File: config.mk
export PLATFORM = ihp-sg13g2
export DESIGN_NAME = mult_div_unit_flat
export DESIGN_NICKNAME = d
export VERILOG_FILES = /design/src/rtl/mult_div_unit_if.sv /design/src/rtl/mult_div_unit.sv /design/src/flat_wrapper.sv
export SDC_FILE = /design/constraint.sdc
export NUM_CORES = 1
export LEC_CHECK = 0
export ABC_AREA = 1
export BUFFER_PORTS_ARGS = -buffer_cell sg13g2_buf_1
export CAP_MARGIN = 0
export CORE_MARGIN = 24
export CORE_UTILIZATION = 57
export DETAILED_ROUTE_END_ITERATION = 10
export GPL_TIMING_DRIVEN = 0
export HOLD_SLACK_MARGIN = 0.1
export MAX_ROUTING_LAYER = Metal4
export PLACE_DENSITY = 0.8
export REMOVE_ABC_BUFFERS = 1
export SLEW_MARGIN = 0
export SYNTH_ARGS = -nofsm -noshare
export SYNTH_HDL_FRONTEND = slang
export SYNTH_SLANG_ARGS = --single-unit
File: constraint.sdc
create_clock -name clk -period 2.6 [get_ports clk]
set_input_delay 0.26 -clock clk [delete_from_list [all_inputs] [get_ports clk]]
set_output_delay 0.26 -clock clk [all_outputs]
set_load 0.05 [all_outputs]
File: src/rtl/mult_div_unit_if.sv
// Request/response bundle between the control FSM and the multiply/divide unit.
// The control side drives the operation request; the unit returns status and results.
interface mult_div_unit_if #(
  parameter int WIDTH = 32
);
  logic             start;
  logic             op;
  logic             sgn;
  logic [WIDTH-1:0] a;
  logic [WIDTH-1:0] b;
  logic             busy;
  logic             done;
  logic             div0;
  logic [WIDTH-1:0] hi;
  logic [WIDTH-1:0] lo;

  modport master (
    output start, op, sgn, a, b,
    input  busy, done, div0, hi, lo
  );

  modport slave (
    input  start, op, sgn, a, b,
    output busy, done, div0, hi, lo
  );
endinterface

File: src/rtl/mult_div_unit.sv
// Iterative multiply/divide unit: Booth or shift-add multiply, restoring divide,
// start/busy/done handshake and a divide-by-zero pulse.
module mult_div_unit #(
  parameter int WIDTH = 32,
  parameter int CNT_W = 6
) (
  input  logic           clk,
  input  logic           reset,
  mult_div_unit_if.slave bus
);

  typedef enum logic [2:0] {
    S_IDLE, S_LOAD, S_MUL, S_DIV, S_FIX, S_DONE, S_ERR
  } state_t;

  state_t             r_state;
  state_t             w_next;
  logic               w_busy;
  logic               w_done;
  logic               w_div0;

  logic               r_op;
  logic               r_sgn;
  logic               r_divz;
  logic               r_negQ;
  logic               r_negR;
  logic [WIDTH-1:0]   r_a;
  logic [WIDTH-1:0]   r_b;
  logic [2*WIDTH:0]   r_acc;
  logic               r_qm1;
  logic [CNT_W-1:0]   r_cnt;
  logic [WIDTH-1:0]   r_hi;
  logic [WIDTH-1:0]   r_lo;

  logic [WIDTH:0]     w_mulM;
  logic [WIDTH:0]     w_mulSum;
  logic [2*WIDTH:0]   w_mulAcc;
  logic [WIDTH:0]     w_divShift;
  logic [WIDTH:0]     w_divTrial;
  logic [2*WIDTH:0]   w_divAcc;
  logic [WIDTH-1:0]   w_quot;
  logic [WIDTH-1:0]   w_rem;

  always_ff @(posedge clk) begin
    if (reset) r_state <= S_IDLE;
    else       r_state <= w_next;
  end

  // The LOAD cycle decides between ERR and the iteration states; it only counts as busy for a real operation
  always_comb begin
    w_next = r_state;
    w_busy = 1'b0;
    w_done = 1'b0;
    w_div0 = 1'b0;
    case (r_state)
      S_IDLE: if (bus.start) w_next = S_LOAD;
      S_LOAD: begin
        w_busy = !r_divz;
        if (r_divz)    w_next = S_ERR;
        else if (r_op) w_next = S_DIV;
        else           w_next = S_MUL;
      end
      S_MUL, S_DIV: begin
        w_busy = 1'b1;
        if (r_cnt == CNT_W'(WIDTH - 1)) w_next = S_FIX;
      end
      S_FIX: begin
        w_busy = 1'b1;
        w_next = S_DONE;
      end
      S_DONE: begin
        w_done = 1'b1;
        w_next = S_IDLE;
      end
      S_ERR: begin
        w_done = 1'b1;
        w_div0 = 1'b1;
        w_next = S_IDLE;
      end
      default: w_next = S_IDLE;
    endcase
  end

  // Upper accumulator half carries one guard bit so -INT_MIN and unsigned carries stay exact
  always_comb begin
    w_mulM   = r_sgn ? {r_a[WIDTH-1], r_a} : {1'b0, r_a};
    w_mulSum = r_acc[2*WIDTH:WIDTH];
    if (r_sgn) begin
      case ({r_acc[0], r_qm1})
        2'b01:   w_mulSum = r_acc[2*WIDTH:WIDTH] + w_mulM;
        2'b10:   w_mulSum = r_acc[2*WIDTH:WIDTH] - w_mulM;
        default: w_mulSum = r_acc[2*WIDTH:WIDTH];
      endcase
    end else if (r_acc[0]) begin
      w_mulSum = r_acc[2*WIDTH:WIDTH] + w_mulM;
    end
    w_mulAcc = {r_sgn & w_mulSum[WIDTH], w_mulSum, r_acc[WIDTH-1:1]};

    w_divShift = r_acc[2*WIDTH-1:WIDTH-1];
    w_divTrial = w_divShift - {1'b0, r_b};
    if (w_divTrial[WIDTH]) w_divAcc = {w_divShift, r_acc[WIDTH-2:0], 1'b0};
    else                   w_divAcc = {w_divTrial, r_acc[WIDTH-2:0], 1'b1};

    w_quot = r_acc[WIDTH-1:0];
    w_rem  = r_acc[2*WIDTH-1:WIDTH];
  end

  always_ff @(posedge clk) begin
    if (reset) begin
      r_op   <= 1'b0;
      r_sgn  <= 1'b0;
      r_divz <= 1'b0;
      r_negQ <= 1'b0;
      r_negR <= 1'b0;
      r_a    <= '0;
      r_b    <= '0;
      r_acc  <= '0;
      r_qm1  <= 1'b0;
      r_cnt  <= '0;
      r_hi   <= '0;
      r_lo   <= '0;
    end else begin
      case (r_state)
        S_IDLE: if (bus.start) begin
          r_op   <= bus.op;
          r_sgn  <= bus.sgn;
          r_divz <= bus.op && (bus.b == '0);
          r_negQ <= bus.sgn & (bus.a[WIDTH-1] ^ bus.b[WIDTH-1]);
          r_negR <= bus.sgn & bus.a[WIDTH-1];
          r_a    <= (bus.op && bus.sgn && bus.a[WIDTH-1]) ? -bus.a : bus.a;
          r_b    <= (bus.op && bus.sgn && bus.b[WIDTH-1]) ? -bus.b : bus.b;
        end
        S_LOAD: begin
          r_acc <= r_op ? {{(WIDTH+1){1'b0}}, r_a} : {{(WIDTH+1){1'b0}}, r_b};
          r_qm1 <= 1'b0;
          r_cnt <= '0;
        end
        S_MUL: begin
          r_acc <= w_mulAcc;
          r_qm1 <= r_acc[0];
          r_cnt <= r_cnt + 1'b1;
        end
        S_DIV: begin
          r_acc <= w_divAcc;
          r_cnt <= r_cnt + 1'b1;
        end
        S_FIX: begin
          if (r_op) begin
            r_lo <= r_negQ ? -w_quot : w_quot;
            r_hi <= r_negR ? -w_rem : w_rem;
          end else begin
            r_lo <= w_quot;
            r_hi <= w_rem;
          end
        end
        default: ;
      endcase
    end
  end

  assign bus.busy = w_busy;
  assign bus.done = w_done;
  assign bus.div0 = w_div0;
  assign bus.hi   = r_hi;
  assign bus.lo   = r_lo;

endmodule

File: src/flat_wrapper.sv
// flat-port wrapper written by rule: the top's interface ports become plain ports
module mult_div_unit_flat 
#(
  parameter int WIDTH = 32,
  parameter int CNT_W = 6
)
  (clk, reset, bus_start, bus_op, bus_sgn, bus_a, bus_b, bus_busy, bus_done, bus_div0, bus_hi, bus_lo);
  mult_div_unit_if #(.WIDTH(WIDTH)) bus_i ();
  input  logic clk;
  input  logic reset;
  input wire logic [$bits(bus_i.start)-1:0] bus_start;
  input wire logic [$bits(bus_i.op)-1:0] bus_op;
  input wire logic [$bits(bus_i.sgn)-1:0] bus_sgn;
  input wire logic [$bits(bus_i.a)-1:0] bus_a;
  input wire logic [$bits(bus_i.b)-1:0] bus_b;
  output wire logic [$bits(bus_i.busy)-1:0] bus_busy;
  output wire logic [$bits(bus_i.done)-1:0] bus_done;
  output wire logic [$bits(bus_i.div0)-1:0] bus_div0;
  output wire logic [$bits(bus_i.hi)-1:0] bus_hi;
  output wire logic [$bits(bus_i.lo)-1:0] bus_lo;
  assign bus_i.start = bus_start;
  assign bus_i.op = bus_op;
  assign bus_i.sgn = bus_sgn;
  assign bus_i.a = bus_a;
  assign bus_i.b = bus_b;
  assign bus_busy = bus_i.busy;
  assign bus_done = bus_i.done;
  assign bus_div0 = bus_i.div0;
  assign bus_hi = bus_i.hi;
  assign bus_lo = bus_i.lo;
  mult_div_unit #(.WIDTH(WIDTH), .CNT_W(CNT_W)) u_core (.clk(clk), .reset(reset), .bus(bus_i));
endmodule
==> results of run 1 <==
-- layer usage --
layer,vias up,track usage [%]
Metal2,9128,31.7
Metal5,-,-
Metal1,9517,-
Metal4,0,2.19
Metal3,1407,20.4
-- cells by family after synthesis --
group                  share of synthesized area, %
other                                        0.0220
flip-flops                                     30.9
XOR/XNOR                                       8.40
multiplexers                                  0.550
AO/OA/AOI/OAI                                  22.0
AND/OR/NAND/NOR                                23.6
buffers and inverters                          14.6
-- how the worst max path moves through the flow --
| stage | endpoint | startpoint | slack [ns] | cells past startpoint |
|---|---|---|---|---|
| finish | u_core.r_acc[49] | u_core.r_acc[32] | -0.71 | 36 |
| global route | u_core.r_acc[49] | u_core.r_acc[32] | -0.88 | 36 |
| floorplan | u_core.r_acc[0] | u_core.r_state[0] | -0.51 | 5 |
| global placement | u_core.r_acc[20] | u_core.r_state[0] | -2.89 | 5 |
| detailed placement | u_core.r_acc[63] | u_core.r_acc[32] | -1.13 | 39 |
| CTS | u_core.r_acc[48] | u_core.r_b[1] | -0.49 | 40 |
-- cell type report --
type	count	area, sq um	area share (%)
Inverter	232	1470	3.85
Tie cell	208	1510	3.96
Clock buffer	33	1390	3.64
Timing Repair Buffer	616	5220	13.7
Multi-Input combinational cell	1860	18300	48.1
Sequential cell	208	10200	26.8
-- worst max-delay path, delay by kind of cell, from the launching register on --
kind | cells | cell delay [ns]
and+or+nand+nor | 17 | 1.45
AOI/OAI and AO/OA | 4 | 0.41
buffers and inverters | 15 | 1.08
DFF | 1 | 0.22
-- stage by stage --
| stage | hold slack (ns) | power, mW | utilization (%) | cell area, sq um | setup TNS [ns] |
|---|---|---|---|---|---|
| after floorplan | 0.269 | 13.1 | - | 31100 | -30.56 |
| after global placement | 0.281 | 15.6 | 56.0 | 32000 | -406.74 |
| after detailed placement | 0.300 | 15.9 | 58.7 | 33600 | -45.30 |
| after CTS | 0.124 | 20.6 | 64.9 | 37200 | -20.52 |
| after global routing | 0.135 | 23.2 | 66.6 | 38100 | -37.69 |
| final | 0.165 | 22.0 | 66.6 | 38100 | -23.64 |
-- Yosys cell counts (11+ instances only) --
master    number  area share (%)
a21oi_1      367              10
nand2_1      320             7.0
o21ai_1      270             7.4
nor2_1       247             5.4
dfrbpq_1     208              31
inv_1        184             3.0
xnor2_1      155             6.8
buf_1        114             2.5
nand2_2       89             2.9
nand3_1       84             2.3
a221oi_1      68             3.0
buf_8         66             4.7
nor2_2        43             1.4
inv_2         38            0.84
a22oi_1       37             1.2
xor2_1        36             1.6
nand2b_1      33            0.91
nor2b_1       24            0.66
buf_16        17             2.3
nand2b_2      17            0.75
nor3_2        17            0.84
buf_4         16            0.70
nand3b_1      11            0.42
-- placed cells by master, fill, tap and decap left out, types with 34 or more instances in the layout --
| cell type | Yosys | layout |
|---|---|---|
| o21ai_1 | 270 | 270 |
| xnor2_1 | 155 | 155 |
| dfrbpq_1 | 208 | 200 |
| a21oi_2 | 2 | 34 |
| nand3_1 | 84 | 84 |
| a22oi_1 | 37 | 37 |
| nor2_2 | 43 | 51 |
| nand2_1 | 320 | 280 |
| a221oi_1 | 68 | 68 |
| nand2_2 | 89 | 129 |
| xor2_1 | 36 | 36 |
| tiehi | 1 | 208 |
| nor2_1 | 247 | 239 |
| inv_2 | 38 | 44 |
| buf_1 | 114 | 548 |
| buf_2 | 4 | 35 |
| a21oi_1 | 367 | 335 |
| buf_16 | 17 | 38 |
| inv_1 | 184 | 173 |
-- state kept, by name (all words and copies together), names as in the netlist, 3 cells and up --
register and count:
u_core.bus.lo 32, u_core.r_a 32, u_core.r_state 3, u_core.bus.hi 32
u_core.r_cnt 6, u_core.r_b 32, u_core.r_acc 65
-- power by group through the flow --
stage	Combinational [mW]	Clock [mW]	Sequential [mW]
2_1_floorplan	6.61	0	6.52
6_report	12.9	2.69	6.41
3_5_place_dp	9.50	0	6.40
5_1_grt	14.0	2.80	6.49
3_3_place_gp	8.98	0	6.63
4_1_cts	11.6	2.67	6.37
-- what timing repair did --
item                       in CTS  in global routing
pin swaps                      37                 63
setup endpoints to repair      87                104
gates resized for setup        89                145
setup buffers                 239                135
==> summary.md, run 1 <==
| Metric | Value |
|---|---|
| Status | finished, violations left |
| Failing checks | setup timing |
| Share of layout cells above drive strength 1 | 13.4% |
| Final Hold Violating Endpoints | 0 |
| Die W | between 200 and 300 um |
| Pwr per Cell Area | slightly below 600 mW/mm^2 |
| CTS sink count | roughly 210 |
| Antenna violations before repair | 0 |
| I/O pin count | between 100 and 150 |
| Critical Path Start Type | register |
| Metal2 wire length | between 40000 and 50000 um |
| Crit path DAT | 3.49 ns |
| Min Tclk post-route | approximately 3.3 ns |
| Fin. max-slew vios | 0 |
| CP required | about 2.8 ns |
| First-pass GRT wire length | between 100000 and 150000 um |
| Finish-stage setup viols | slightly below 60 |
| Clock buffer depth | 3 |
| Site row count | 63 |
| Max Cap Viol | 0 |
| Setup CP Type | register to register |
| CTS tree | built |
| Root Driver | buf_8 |
| FF-to-FF setup slack | -0.71 ns |
| Post-synthesis sequential area ratio | between 30% and 40% |
| Internal Power | between 10 and 15 mW |
| Flop pwr share | between 20% and 30% |
| Cells on Worst Hold Path | 3 |
| Post-route insts no fill | 3157 |
| Worst reg2reg path endpoint | u_core.r_acc[49] |
| HP Class | input port to register |
| Metal3 Wirelength | roughly 38000 um |
| Drt pass-1 iters | 5 |
| Setup crit end kind | register |
| Dpl cells | about 2900 |
| Metal4 Wirelength | slightly above 10000 um |
| Worst Tran Pin Value | 0.475 ns |
| Max layer used | Metal4 |
| Mapped Cells | 2519 |
| Die area | between 0.08 and 0.09 sq mm |
| Core area | between 0.05 and 0.06 sq mm |
| TAP cells | 0 |
| Comb pwr share | between 50% and 60% |
| Clock Skew | between 0.02 and 0.025 ns |
| Crit path max fanout | 3 |
| Overflow after GRT | 0 |
| Final Wtd Congestion | around 0.63 |
| Max frequency | between 300 and 400 MHz |
| Clk pwr share | between 10% and 20% |
| Hold worst-path end | u_core.r_op |
| H-tree depth | 2 |
| Distinct cells, synth | 39 |
| DP Wirelength | roughly 65000 um |
| Crit-path most repeated cell | buf_1 |
| Avg Inst Size Synth | 13.1 sq um |
| WL/cell | 28.0 um |
| DRC viols | 0 |
| DRT antenna net count | 0 |
| Post-Synthesis Cell Area | around 0.033 sq mm |
| Leak Pwr | approximately 1400 nW |
| Nets | roughly 3200 |
| Via Count | between 20000 and 25000 |
| Hold_buf cts | 0 |
| Die Ht | 289 um |
| Max-fanout violation count | 0 |
| Inserted Diodes | 0 |
| Most used DFF post-synth | dfrbpq_1 |
| Switching power | approximately 9.5 mW |
| RR Startpoint | u_core.r_acc[32] |
| 1st-iter DRT viols | approximately 1800 |
| Reg2reg path depth | 36 |
| Critical Path Max Stage Delay | 0.22 ns |
| Worst-path clk slew | around 0.03 ns |
| Crit share post-route | 127% |
| Drt via density | 6.35 |
| #FFs+latches synth | around 210 |
| Largest net degree at the start of global routing | 9 |
| Switching part of the total power | approximately 43% |
| Post-Route WL | 88500 um |
| Synth-to-layout area growth | 15.5% |
| Peak supply drop | between 20000 and 30000 uV |
| Gr usage total | between 10% and 20% |
| Total CTS buffers | 31 |
| Worst Slack Setup Final | -0.708 ns |
| Pre-CTS setup slack | -1.13 ns |
| Vias in the first global route | about 19000 |
| Slowest cell on crit path | dfrbpq_2 |
| Slew HR | between 80% and 90% |
| Starting density of the core | 57.6% |
| Port Buffers | around 140 |
| Ys Warns | 1 |
| Clk Latency, worst-skew pair | 0.32 ns |
| RSZ-0062 raised after global routing | true |
| Fill cells | around 2900 |
| Hold Startpoint | bus_op |
No activity file was read; power rests on OpenSTA's default activity.
==> inputs of run 2 (changes only) <==
- CELL_PAD_IN_SITES_DETAIL_PLACEMENT: default -> 2
- CELL_PAD_IN_SITES_GLOBAL_PLACEMENT: default -> 2
- CORE_UTILIZATION: 57 -> 31
- PLACE_DENSITY: 0.8 -> 0.74
==> run 2 against run 1 <==
  * The run ends with fanout limit, setup timing unresolved
  * Final area increased by 5.2%
  * Total power is 18% higher
  * Sequential share of layout area fell by 1.3 points
  * Global-route usage shrank 2.3 points
  * Via count grew 3.9%
  * Maximum frequency shrank 6.7%
  * Combinational power up 29%
  * Clock skew fell by 0.0040 ns
  * Wire length is 43% higher
  * Core utilization decreased by 28 points
  * Worst setup slack worse by 0.24 ns
  * First-iteration DRC count is 22% lower
  * Critical endpoint is now u_core.r_acc[63]
  * Largest power group unchanged
==> summary.md, run 2 (synthesized netlist as in run 1, its figures left out) <==
| Metric | Value |
|---|---|
| Drt via density | 6.25 (-1.6%) |
| Critical Path Start Type | register |
| Setup CP Type | register to register |
| Via Count | 20800 (+3.9%) |
| Gr usage total | 16.0% (-2.3 points) |
| Drt pass-1 iters | 5 (unchanged) |
| Fill cells | 7508 (+160%) |
| Root Driver | buf_16 |
| Fin area | 0.0401 sq mm (+5.2%) |
| FF-to-FF setup slack | -0.95 ns (-0.24 ns) |
| Antenna violations before repair | 3 (+3) |
| Final Hold Violating Endpoints | 0 (unchanged) |
| Site row count | 85 (+35%) |
| Port Buffers | 135 (unchanged) |
| Leak Pwr | 4150 nW (+190%) |
| Max Cap Viol | 0 (unchanged) |
| RSZ-0062 raised after global routing | true |
| Hold_buf cts | 0 (unchanged) |
| Die Ht | 374 um (+30%) |
| Crit path DAT | 3.70 ns (+0.21 ns) |
| Final Wtd Congestion | 0.589 (-6.0%) |
| Dpl cells | 2857 (-0.070%) |
| First-pass GRT wire length | 182000 um (+39%) |
| Die W | 374 um (+30%) |
| Overflow after GRT | 0 (unchanged) |
| WL/cell | 37.9 um (+35%) |
| Max frequency | 282 MHz (-6.7%) |
| CTS sink count | 208 (unchanged) |
| Cells on Worst Hold Path | 3 (unchanged) |
| Crit path max fanout | 3 (unchanged) |
| Hold Startpoint | bus_op |
| H-tree depth | 2 (unchanged) |
| Nets | 3395 (+5.2%) |
| Commonest non-fill, non-tap cell in the layout | buf_1 |
| I/O pin count | 136 (unchanged) |
| Die area | 0.140 sq mm (+68%) |
| Clock Skew | 0.0170 ns (-0.00396 ns) |
| Post-Route WL | 126000 um (+43%) |
| Fin. max-slew vios | 0 (unchanged) |
| Reg area | 0.0102 sq mm (about the same) |
| Critical Path Max Stage Delay | 0.21 ns (about the same) |
| Crit-path most repeated cell | nand2_2 |
| Core area | 0.105 sq mm (+83%) |
| Max reg flops | 65 (unchanged) |
| Status | finished, violations left |
| Crit share post-route | 136% (+9.1 points) |
| Vias in the first global route | 21900 (+17%) |
| Hold worst-path end | u_core.r_op |
| Slew HR | 79.1% (-2.0 points) |
| TNS Setup | -37.63 ns (-13.99 ns) |
| Post-route insts no fill | 3332 (+5.5%) |
| Reg2reg path depth | 46 (+28%) |
| Pwr per Cell Area | 650 mW/mm^2 (+12%) |
| Clock buffer depth | 3 (unchanged) |
| Max-fanout violation count | 1 (+1) |
| Min Tclk post-route | 3.55 ns (+0.237 ns) |
| Setup crit end kind | register |
| Hold WS | 0.194 ns (+0.0294 ns) |
| Starting density of the core | 31.5% (-26 points) |
| Reg with most FFs | u_core.r_acc |
| Peak supply drop | 23100 uV (-22%) |
| Synth-to-layout area growth | 21.6% |
| Area of the multi-input gates | 0.0185 sq mm (+1.0%) |
| Share of layout cells above drive strength 1 | 14.8% (+1.4 points) |
| HP Class | input port to register |
| DRC viols | 0 (unchanged) |
| Area of placed instances | 0.0336 sq mm (about the same) |
| DP Wirelength | 85600 um (+32%) |
| Most frequent cells in the layout | buf_1 (696), a21oi_1 (315), nand2_1 (271) |
| Total CTS buffers | 31 (unchanged) |
| Slowest cell on crit path | dfrbpq_2 |
| Power Total | 26.1 mW (+18%) |
| Worst reg2reg path endpoint | u_core.r_acc[63] |
| Worst Slack Setup Final | -0.945 ns (-0.237 ns) |
| TAP cells | 0 (unchanged) |
| Largest net degree at the start of global routing | 9 (unchanged) |
| CP required | 2.75 ns (-0.03 ns) |
| Worst-path clk slew | 0.03 ns (about the same) |
| Worst Tran Pin Value | 0.524 ns (+0.0491 ns) |
| CTS tree | built |
| Failing checks | fanout limit, setup timing |
| Clk Latency, worst-skew pair | 0.28 ns (-0.04 ns) |
| Finish-stage setup viols | 65 (+10%) |
| Kind of cell adding the most delay to the critical path | simple AND/OR/NAND/NOR gates |
| Worst setup path startpoint | u_core.r_acc[33] |
| DRT antenna net count | 0 (unchanged) |
| CP Buf/Inv Count | 4 (-11) |
| RR Startpoint | u_core.r_acc[33] |
| 1st-iter DRT viols | 1430 (-22%) |
## run 2: changes by cell type in the layout (fill, tap and decap cells not counted), sizes merged
cell       before  now
buf           649  818
antennanp       0    6
## run 2: worst max-delay path by stage
stage	end	slack, ns	depth (start not counted)
floorplan	u_core.r_acc[0]	-0.51	5
global placement	u_core.r_acc[15]	-4.14	5
detailed placement	u_core.r_acc[62]	-1.50	40
CTS	u_core.bus.hi[31]	-0.61	31
global route	u_core.r_acc[63]	-1.23	46
finish	u_core.r_acc[63]	-0.95	46
## run 2: cell type report
| class | instances | area share, % |
|---|---|---|
| multi-input cells | 1860 | 46.2 |
| flip-flops and latches | 208 | 25.4 |
| repair buffers | 785 | 17.1 |
| tie cells | 208 | 3.76 |
| clock buffers | 33 | 3.73 |
| inverters | 232 | 3.71 |
| diodes | 6 | 0.0814 |
## run 2: timing repair
item / 4_1_cts / 5_1_grt
pin swaps: 69 / 105
endpoints found under the setup margin: 93 / 101
gates resized for setup: 174 / 153
setup buffers: 600 / 187
## run 2: worst reg2reg max path, delay by kind of cell, from the launching register on
family	cells	stage delay [ns]
flops	1	0.21
simple gates	41	2.73
buf+inv	4	0.34
compound gates	1	0.15
## run 2: metal layers
metal / vias to the layer above / global-route usage, % / wire (um)
Metal1: 9878 / - / -
Metal2: 10100 / 28.4 / 64300
Metal3: 814 / 17.4 / 53300
Metal4: 0 / 1.66 / 8640
Metal5: - / - / 0
## run 2: per-stage QoR
step	worst slack, ns	util (%)
global placement	-4.14	30.6
CTS	-0.612	37.7
finish	-0.945	38.3
floorplan	-0.512	-
detailed placement	-1.50	32.1
global route	-1.23	38.3
## run 2: power breakdown
| part | internal [mW] | total (mW) | switching, mW |
|---|---|---|---|
| logic | 6.91 | 16.6 | 9.70 |
| clock network | 1.85 | 2.97 | 1.12 |
| registers | 5.64 | 6.48 | 0.838 |
| total | 14.4 | 26.1 | 11.7 |
